File: config.mk
export PLATFORM = ihp-sg13g2
export DESIGN_NAME = register_window_flat
export DESIGN_NICKNAME = d
export VERILOG_FILES = /design/src/rtl/register_window_pkg.sv /design/src/rtl/register_window_if.sv /design/src/rtl/register_window_reg_bank8.sv /design/src/rtl/register_window.sv /design/src/flat_wrapper.sv
export SDC_FILE = /design/constraint.sdc
export NUM_CORES = 2
export LEC_CHECK = 0
export BUFFER_PORTS_ARGS = -buffer_cell sg13g2_buf_2
export CAP_MARGIN = 20
export CORE_MARGIN = 20
export CORE_UTILIZATION = 40
export CTS_CLUSTER_SIZE = 7
export DETAILED_ROUTE_END_ITERATION = 12
export GPL_ROUTABILITY_DRIVEN = 0
export PLACE_DENSITY = 0.57
export SLEW_MARGIN = 20
export SYNTH_ARGS = -nofsm -noshare
export SYNTH_HDL_FRONTEND = slang
export SYNTH_HIERARCHICAL = 1
export SYNTH_SLANG_ARGS = --single-unit
export TNS_END_PERCENT = 30
File: constraint.sdc
create_clock -name Clk -period 2.1 [get_ports Clk]
set_input_delay 0.315 -clock Clk [delete_from_list [all_inputs] [get_ports Clk]]
set_output_delay 0.315 -clock Clk [all_outputs]
set_load 0.03 [all_outputs]
File: src/rtl/register_window_pkg.sv
// register_window_pkg: shared width, region bases and address-region decode for the register window
package register_window_pkg;
  localparam int DATA_W = 32;
  localparam logic [4:0] GLB_BASE = 5'd0;
  localparam logic [4:0] OUT_BASE = 5'd8;
  localparam logic [4:0] LOC_BASE = 5'd16;
  localparam logic [4:0] IN_BASE = 5'd24;
  typedef logic [DATA_W-1:0] word_t;
  typedef enum logic [1:0] {RG_GLB, RG_OUT, RG_LOC, RG_IN} region_e;
  function automatic region_e region(input logic [4:0] a);
    return a >= IN_BASE ? RG_IN : a >= LOC_BASE ? RG_LOC : a >= OUT_BASE ? RG_OUT : RG_GLB;
  endfunction
endpackage

File: src/rtl/register_window_if.sv
// register_window_if: read/write bus of one register window, including neighbour and global links
interface register_window_if;
  import register_window_pkg::*;
  logic RFE;
  logic [7:0] RE;
  logic [4:0] RA, RB;
  logic WE, WEx, BE3, BE2, BE1;
  word_t in, GA, GB, AxIn, BxIn;
  word_t Aout, Bout, AxOut, BxOut;
  modport master(output RFE, RE, RA, RB, WE, WEx, BE3, BE2, BE1, in, GA, GB, AxIn, BxIn,
                 input Aout, Bout, AxOut, BxOut);
  modport slave(input RFE, RE, RA, RB, WE, WEx, BE3, BE2, BE1, in, GA, GB, AxIn, BxIn,
                output Aout, Bout, AxOut, BxOut);
endinterface

File: src/rtl/register_window_reg_bank8.sv
// reg_bank8: 8-entry bank with sync reset, one write port and two combinational read ports
module reg_bank8
  import register_window_pkg::*;
(
  input  logic       clk,
  input  logic       rst,
  input  logic       we,
  input  logic [2:0] waddr,
  input  word_t      wdata,
  input  logic [2:0] raddr_a,
  input  logic [2:0] raddr_b,
  output word_t      rdata_a,
  output word_t      rdata_b
);
  word_t mem_q [8];
  word_t mem_d [8];
  always_comb begin
    mem_d = mem_q;
    if (we) mem_d[waddr] = wdata;
  end
  always_ff @(posedge clk)
    for (int i = 0; i < 8; i++) mem_q[i] <= rst ? '0 : mem_d[i];
  assign rdata_a = mem_q[raddr_a];
  assign rdata_b = mem_q[raddr_b];
endmodule

File: src/rtl/register_window.sv
// register_window: SPARC window (locals+ins) with read mux; REGWIN_BYPASS_EN enables write-through forwarding
module register_window
  import register_window_pkg::*;
(
  input logic Clk,
  input logic Reset,
  register_window_if.slave bus
);
`ifdef REGWIN_BYPASS_EN
  localparam bit BYP = 1'b1;
`else
  localparam bit BYP = 1'b0;
`endif
  region_e ra_rg, rb_rg;
  logic wr_in, wr_loc, en_a, en_b;
  word_t loc_rd_a, loc_rd_b, ins_rd_a, ins_rd_b, loc_a, loc_b, ins_a, ins_b;
  function automatic word_t rd_mux(input logic en, input region_e r, input word_t g, x, l, i);
    return !en ? '0 : r == RG_GLB ? g : r == RG_OUT ? x : r == RG_LOC ? l : i;
  endfunction
  assign ra_rg = region(bus.RA);
  assign rb_rg = region(bus.RB);
  // neighbour writes to its outs (RA 8..15) land in our ins
  assign wr_in = bus.RFE & ((bus.WE & bus.BE3 & (ra_rg == RG_IN)) | (bus.WEx & bus.BE1 & (ra_rg == RG_OUT)));
  assign wr_loc = bus.RFE & bus.WE & bus.BE2 & (ra_rg == RG_LOC);
  reg_bank8 u_loc (
    .clk(Clk), .rst(Reset), .we(wr_loc), .waddr(bus.RA[2:0]), .wdata(bus.in),
    .raddr_a(bus.RA[2:0]), .raddr_b(bus.RB[2:0]), .rdata_a(loc_rd_a), .rdata_b(loc_rd_b)
  );
  reg_bank8 u_ins (
    .clk(Clk), .rst(Reset), .we(wr_in), .waddr(bus.RA[2:0]), .wdata(bus.in),
    .raddr_a(bus.RA[2:0]), .raddr_b(bus.RB[2:0]), .rdata_a(ins_rd_a), .rdata_b(ins_rd_b)
  );
  // port A always addresses the write target, port B only when the low index matches
  always_comb begin
    loc_a = BYP && wr_loc ? bus.in : loc_rd_a;
    loc_b = BYP && wr_loc && bus.RB[2:0] == bus.RA[2:0] ? bus.in : loc_rd_b;
    ins_a = BYP && wr_in ? bus.in : ins_rd_a;
    ins_b = BYP && wr_in && bus.RB[2:0] == bus.RA[2:0] ? bus.in : ins_rd_b;
    en_a = bus.RFE & bus.RE[bus.RA[4:2]];
    en_b = bus.RFE & bus.RE[bus.RB[4:2]];
    bus.Aout = rd_mux(en_a, ra_rg, bus.GA, bus.AxIn, loc_a, ins_a);
    bus.Bout = rd_mux(en_b, rb_rg, bus.GB, bus.BxIn, loc_b, ins_b);
    bus.AxOut = bus.RFE ? ins_a : '0;
    bus.BxOut = bus.RFE ? ins_b : '0;
  end
endmodule

File: src/flat_wrapper.sv
// flat-port wrapper written by rule: the top's interface ports become plain ports
module register_window_flat import register_window_pkg::*;
  (Clk, Reset, bus_RFE, bus_RE, bus_RA, bus_RB, bus_WE, bus_WEx, bus_BE3, bus_BE2, bus_BE1, bus_in, bus_GA, bus_GB, bus_AxIn, bus_BxIn, bus_Aout, bus_Bout, bus_AxOut, bus_BxOut);
  register_window_if bus_i ();
  input logic Clk;
  input logic Reset;
  input wire logic [$bits(bus_i.RFE)-1:0] bus_RFE;
  input wire logic [$bits(bus_i.RE)-1:0] bus_RE;
  input wire logic [$bits(bus_i.RA)-1:0] bus_RA;
  input wire logic [$bits(bus_i.RB)-1:0] bus_RB;
  input wire logic [$bits(bus_i.WE)-1:0] bus_WE;
  input wire logic [$bits(bus_i.WEx)-1:0] bus_WEx;
  input wire logic [$bits(bus_i.BE3)-1:0] bus_BE3;
  input wire logic [$bits(bus_i.BE2)-1:0] bus_BE2;
  input wire logic [$bits(bus_i.BE1)-1:0] bus_BE1;
  input wire logic [$bits(bus_i.in)-1:0] bus_in;
  input wire logic [$bits(bus_i.GA)-1:0] bus_GA;
  input wire logic [$bits(bus_i.GB)-1:0] bus_GB;
  input wire logic [$bits(bus_i.AxIn)-1:0] bus_AxIn;
  input wire logic [$bits(bus_i.BxIn)-1:0] bus_BxIn;
  output wire logic [$bits(bus_i.Aout)-1:0] bus_Aout;
  output wire logic [$bits(bus_i.Bout)-1:0] bus_Bout;
  output wire logic [$bits(bus_i.AxOut)-1:0] bus_AxOut;
  output wire logic [$bits(bus_i.BxOut)-1:0] bus_BxOut;
  assign bus_i.RFE = bus_RFE;
  assign bus_i.RE = bus_RE;
  assign bus_i.RA = bus_RA;
  assign bus_i.RB = bus_RB;
  assign bus_i.WE = bus_WE;
  assign bus_i.WEx = bus_WEx;
  assign bus_i.BE3 = bus_BE3;
  assign bus_i.BE2 = bus_BE2;
  assign bus_i.BE1 = bus_BE1;
  assign bus_i.in = bus_in;
  assign bus_i.GA = bus_GA;
  assign bus_i.GB = bus_GB;
  assign bus_i.AxIn = bus_AxIn;
  assign bus_i.BxIn = bus_BxIn;
  assign bus_Aout = bus_i.Aout;
  assign bus_Bout = bus_i.Bout;
  assign bus_AxOut = bus_i.AxOut;
  assign bus_BxOut = bus_i.BxOut;
  register_window u_core (.Clk(Clk), .Reset(Reset), .bus(bus_i));
endmodule
After elaboration in Yosys (flattened, before gate mapping)
Index checks and enable logic that the tools add are counted.
Widths: inputs -> output; s select.
{"block": "classes", "addsub": 0, "order_cmp": 11, "multipliers": 0, "n_shift": 0, "n_mux": 36, "reduce_logical": 3, "div_mod_pow": 0, "bitwise_logic": 13, "n_eq_ne": 5}
{"operator": "$mux 32", "count": 19}
{"operator": "$bwmux 256", "count": 2}
{"operator": "$bmux 32 s3", "count": 4}
{"operator": "$demux 32 s3", "count": 1}
{"operator": "$ge 5x5->1 const B", "count": 4}
{"operator": "$and 1x1->1", "count": 10}
{"operator": "$ge 5x4->1 const B", "count": 2}
{"operator": "$ge 4x4->1 const B", "count": 2}
{"operator": "$lt 3x4->1 const B", "count": 2}
{"operator": "$mux 2", "count": 4}
{"operator": "$not 3->4", "count": 2}
{"operator": "$bmux 1 s3", "count": 2}
{"operator": "$eq 2x2->1 const B", "count": 3}
{"operator": "$eq 2x1->1 const B", "count": 2}
{"operator": "$logic_not 2->1", "count": 2}
{"operator": "$lt 4x1->1 const B", "count": 1}
{"operator": "$mux 1", "count": 4}
{"operator": "$logic_and 1x1->1", "count": 1}
{"operator": "$or 1x1->1", "count": 1}
{"block": "totals", "latchBits": 0, "romBits": 0, "reg_bits": 512, "n_memories": 0, "output_inout_bits": 128, "ram_bits": 0, "in_bits": 186}

Longest topological paths before layout
{"block": "logic_depth", "ltp_word": 9, "depth_mapped": 11, "mapped_depth_nobuf": 6}

By module
Netlist, hierarchy kept.
{"module": "reg_bank8", "n_inst": 2, "cells_per_inst": 1446, "area_per_inst_um2": 29293.5}
{"module": "register_window", "n_inst": 1, "cells_per_inst": 247, "area_per_inst_um2": 4298.3}

Worst setup path before layout
Ideal clock, no wire load.
{"block": "synth_timing", "path_kind": "input to output", "startpoint": "in bus_RA[1]", "endpoint": "out bus_Aout[13]", "setup_slack_ns": 0.518, "t_arrival_ns": 1.267, "path_stages": 7, "n_path_buf": 3, "t_required_ns": 1.785, "path_cell_list": "buf_2 -> buf_8 -> buf_8 -> mux4_1 -> mux2_1 -> mux4_1 -> and3_1"}
{"element": "from (decl)", "line_no": "flat_wrapper.sv:9", "rtl": "input wire logic [$bits(bus_i.RA)-1:0] bus_RA;"}
{"element": "$not 3->4 (implied by the code)", "line_no": "register_window_reg_bank8.sv:23", "rtl": "assign rdata_a = mem_q[raddr_a];"}
{"element": "$bmux 32 s3", "line_no": "register_window_reg_bank8.sv:23"}
{"element": "$mux 32 (implied by the code) (2 in series)", "line_no": "register_window_reg_bank8.sv:23"}
{"element": "named net u_core.ins_a[13]", "line_no": "register_window.sv:16", "rtl": "word_t loc_rd_a, loc_rd_b, ins_rd_a, ins_rd_b, loc_a, loc_b, ins_a, ins_b;"}
{"element": "$mux 32 (4 in series)", "line_no": "register_window.sv:18", "rtl": "return !en ? '0 : r == RG_GLB ? g : r == RG_OUT ? x : r == RG_LOC ? l : i;"}
{"element": "to (decl)", "line_no": "flat_wrapper.sv:21", "rtl": "output wire logic [$bits(bus_i.Aout)-1:0] bus_Aout;"}
The timed path passes the listed nets, and every way through them passes these cells. The select of a mux whose other input is x is not followed.

Worst setup path in the final report
{"block": "layout_timing", "startpoint": "in bus_RA[1]", "endpoint": "out bus_Aout[18]"}
Same word-level chain as after synthesis.

==> summary.txt <==
Status
  – Outcome: complete, but fails checks
  – Failing checks: fanout limit

Worst setup path
  – R2R setup slack: 1.57 ns
  – Critical path's slowest cell: mux4_1
  – Worst r2r src: u_core/u_ins/mem_q[246]
  – Worst R2R End: u_core/u_ins/mem_q[246]
  – WP data required: 1.78 ns
  – Cell Chain, Critical Path: buf_2 -> buf_4 -> buf_2 -> mux4_1 -> mux2_1 -> mux4_1 -> nor2b_1 -> buf_2
  – CP most frequent cell: buf_2
  – CP max stage delay: 0.30 ns
  – Worst Setup Path Type: in2out
  – CP Max Fanout: 8
  – Register-to-Register Path Depth: 2
  – Arr. time, crit path: 1.70 ns
  – Crit. End Element: output port
  – Startpoint types: input port

Timing
  – Max Clock Freq: 0.497 GHz
  – Min Tclk post-route: 2.01 ns
  – Tcrit/Tclk final: 95.7%
  – Slew margin rel.: 84.6%
  – Hold Vio Cnt, Final: 0
  – Hold slack: 0.158 ns
  – RSZ-0062 raised after global routing: false
  – Final Skew: 0 ns
  – Fin. max-slew vios: 0
  – Number of setup violations in the final report: 0
  – Max-fanout violation count: 1
  – TNS Setup: 0 ns
  – Fin worst setup slack: 0.0898 ns
  – Worst-Margin Slew: 0.386 ns

Yosys
  – Post-synth top area cell: dfrbpq_1
  – Yosys top cell area share: 39.9%
  – Synth warn: 6
  – Synth top area cells: dfrbpq_1 (40%), mux4_1 (19%), a21oi_1 (7.4%), nand3_1 (6.5%), o21ai_1 (6.5%)
  – #FFs+latches synth: 512
  – Ys flop type: dfrbpq_1
  – Cells after Synth: 3139
  – Synthesized cell area: 62900 µm²
  – Seq/Total Area, Yosys: 39.9%
  – Netlist cell types: 32
  – Synth Area per Inst: 20.0 µm²

Finish
  – Final layout net count: 4516
  – Final core utilization: 47.3%
  – Fill count: 8998
  – Syn-to-layout area delta: 17.0%
  – Share of cells above drive strength 1: 16.1%

Power
  – Max VDD drop: 0.0189 V
  – Lkg Pwr: 5560 nW
  – Total power: 0.0258 W
  – Total power density per cell area: 350 nW/µm²

CTS
  – Hold_buf cts: 0
  – Clock Sinks: 512
  – Num CTS Buffers: 91
  – Max clock buf depth: 3
  – Clk Latency, worst-skew pair: 0.34 ns
  – TritonCTS clock tree: built
  – Post-CTS Setup Bufs: 0
  – CTS H-tree lvls: 4
  – Reg clk slew, reported paths: 0.03 ns
  – Root Buffer: buf_16

Place
  – Port Buffers: 313
  – Pre-CTS WS: 0.0330 ns
  – DP Wirelength: 139000 µm

Flow run
  – Max_cap viols: 0

Global route
  – Largest net degree at the start of global routing: 17
  – Total gr overflow: 0
  – Initial antenna violation count: 1
  – GRT Total Usage: 11.6%
  – Vias in the first global route: 30100
  – Global-route wire length before repair: 249000 µm

Die
  – Die W: 437 µm
  – Number of tapcells: 0
  – Row Count: 104
  – Starting Density: 40.4%
  – Core ar.: 156000 µm²
  – Number of I/O pins: 314
  – Die extent in y: 437 µm
  – Die footprint: 191000 µm²

Route
  – Drt first pass iters: 5
  – Metal2 wire length: 86900 µm
  – DR vias: 29400
  – DRC viols: 0
  – Routed Antenna Nets: 0
  – WL final: 175000 µm
  – DR iter-0 viols: 1810
  – Metal3 routed WL: 81800 µm
  – Wirelength per Cell: 40.3 µm
  – Routed wl Metal4: 5870 µm
  – Vias per std cell: 6.78

Hold path
  – WHS Path Cells: 3
  – Hold endpoint: u_core/u_loc/mem_q[196]
  – Hold_sp: bus_in[4]
  – Worst hold path class: in2reg
## layer usage
metal | part of all wire (%) | global-route usage [%]
Metal5 | 0.10 | 0
Metal2 | 50 | 26.9
Metal4 | 3.4 | 0.364
Metal3 | 47 | 19.8
## power breakdown
part	total, W	switching, W	internal (W)
clock network	0.0101	0.00333	0.00677
registers	0.0133	0.0000164	0.0133
logic	0.00239	0.00124	0.00115
## timing repair
item                       4_1_cts  5_1_grt
hold endpoints to repair         0        0
setup endpoints to repair        0        3
gates resized for setup          0        3
## state kept, by name, summed over array words and instances (netlist names)
signal	cells
u_core/u_loc/mem_q	256
u_core/u_ins/mem_q	256
## how the worst max path moves through the flow
| stage | from | endpoint | slack, ns | cells after the start |
|---|---|---|---|---|
| after CTS | bus_RA[2] | bus_Aout[5] | 0.03 | 10 |
| after global placement | bus_RFE | u_core/u_loc/mem_q[189] | 0.03 | 9 |
| after global routing | bus_RA[1] | bus_Aout[28] | 0.002 | 9 |
| after floorplan | bus_RA[1] | bus_Aout[13] | 0.52 | 7 |
| after detailed placement | bus_RA[2] | u_core/u_loc/mem_q[91] | 0.03 | 11 |
| final | bus_RA[1] | bus_Aout[18] | 0.09 | 8 |
## critical path, delay by kind of cell
kind	cells	cell delay [ns]
buffers and inverters	4	0.67
AND/OR/NAND/NOR	1	0.08
multiplexers	3	0.63
## per-stage QoR
| step | std cells | cell area (µm²) |
|---|---|---|
| floorplan | 3649 | 66600 |
| CTS | 4336 | 73600 |
| finish | 4337 | 73600 |
| global placement | 4236 | 69100 |
| detailed placement | 4237 | 69100 |
| global route | 4336 | 73600 |
## final cells by class
type                    instances  area (µm²)  area share (%)
clock buffers                  98        4450            6.04
clock inverters                 1        5.44         0.00740
diodes                          1        5.44         0.00740
multi-input cells            2163       30000            40.8
inverters                       2        12.7          0.0173
flip-flops and latches        512       25100            34.1
repair buffers               1048       10300            14.0
tie cells                     512        3720            5.05
## cell usage after synthesis, types with 51 or more instances
library cell and number:
mux2_1 133, mux4_1 321, buf_1 81, a21oi_1 513, dfrbpq_1 512, buf_4 102
buf_2 134, and2_1 98, nand2_1 133, nand3_1 451, buf_16 51, o21ai_1 449
buf_8 90
## cells in the final DEF (no fill, tap or decap), types with 2 or more instances in the layout
| cell type | instances |
|---|---|
| nor2b_1 | 30 |
| buf_8 | 83 |
| nand2_2 | 2 |
| and3_1 | 2 |
| a21oi_1 | 513 |
| nand2b_2 | 2 |
| buf_4 | 62 |
| nand2_1 | 133 |
| dfrbpq_1 | 512 |
| buf_2 | 433 |
| mux4_1 | 321 |
| nand4_1 | 2 |
| inv_1 | 2 |
| nor3_2 | 2 |
| or2_1 | 2 |
| nand3_1 | 451 |
| tiehi | 512 |
| mux2_1 | 133 |
| nor2b_2 | 6 |
| mux2_2 | 2 |
| and2_2 | 2 |
| buf_16 | 101 |
| nor2_2 | 2 |
| nand2b_1 | 6 |
| buf_1 | 467 |
| and2_1 | 98 |
| and4_1 | 3 |
| o21ai_1 | 449 |
## kinds of logic (layout without fill, tap and decap cells)
| family | after synthesis | count (layout) | share of synthesized area, % |
|---|---|---|---|
| DFF | 512 | 512 | 39.9 |
| AOI/OAI and AO/OA | 962 | 962 | 13.9 |
| muxes | 456 | 456 | 23.4 |
| and+or+nand+nor | 745 | 745 | 10.5 |
| buffers and inverters | 462 | 1149 | 12.3 |
| other | 2 | 513 | 0.0231 |
Power figures use the tool's default switching activity.
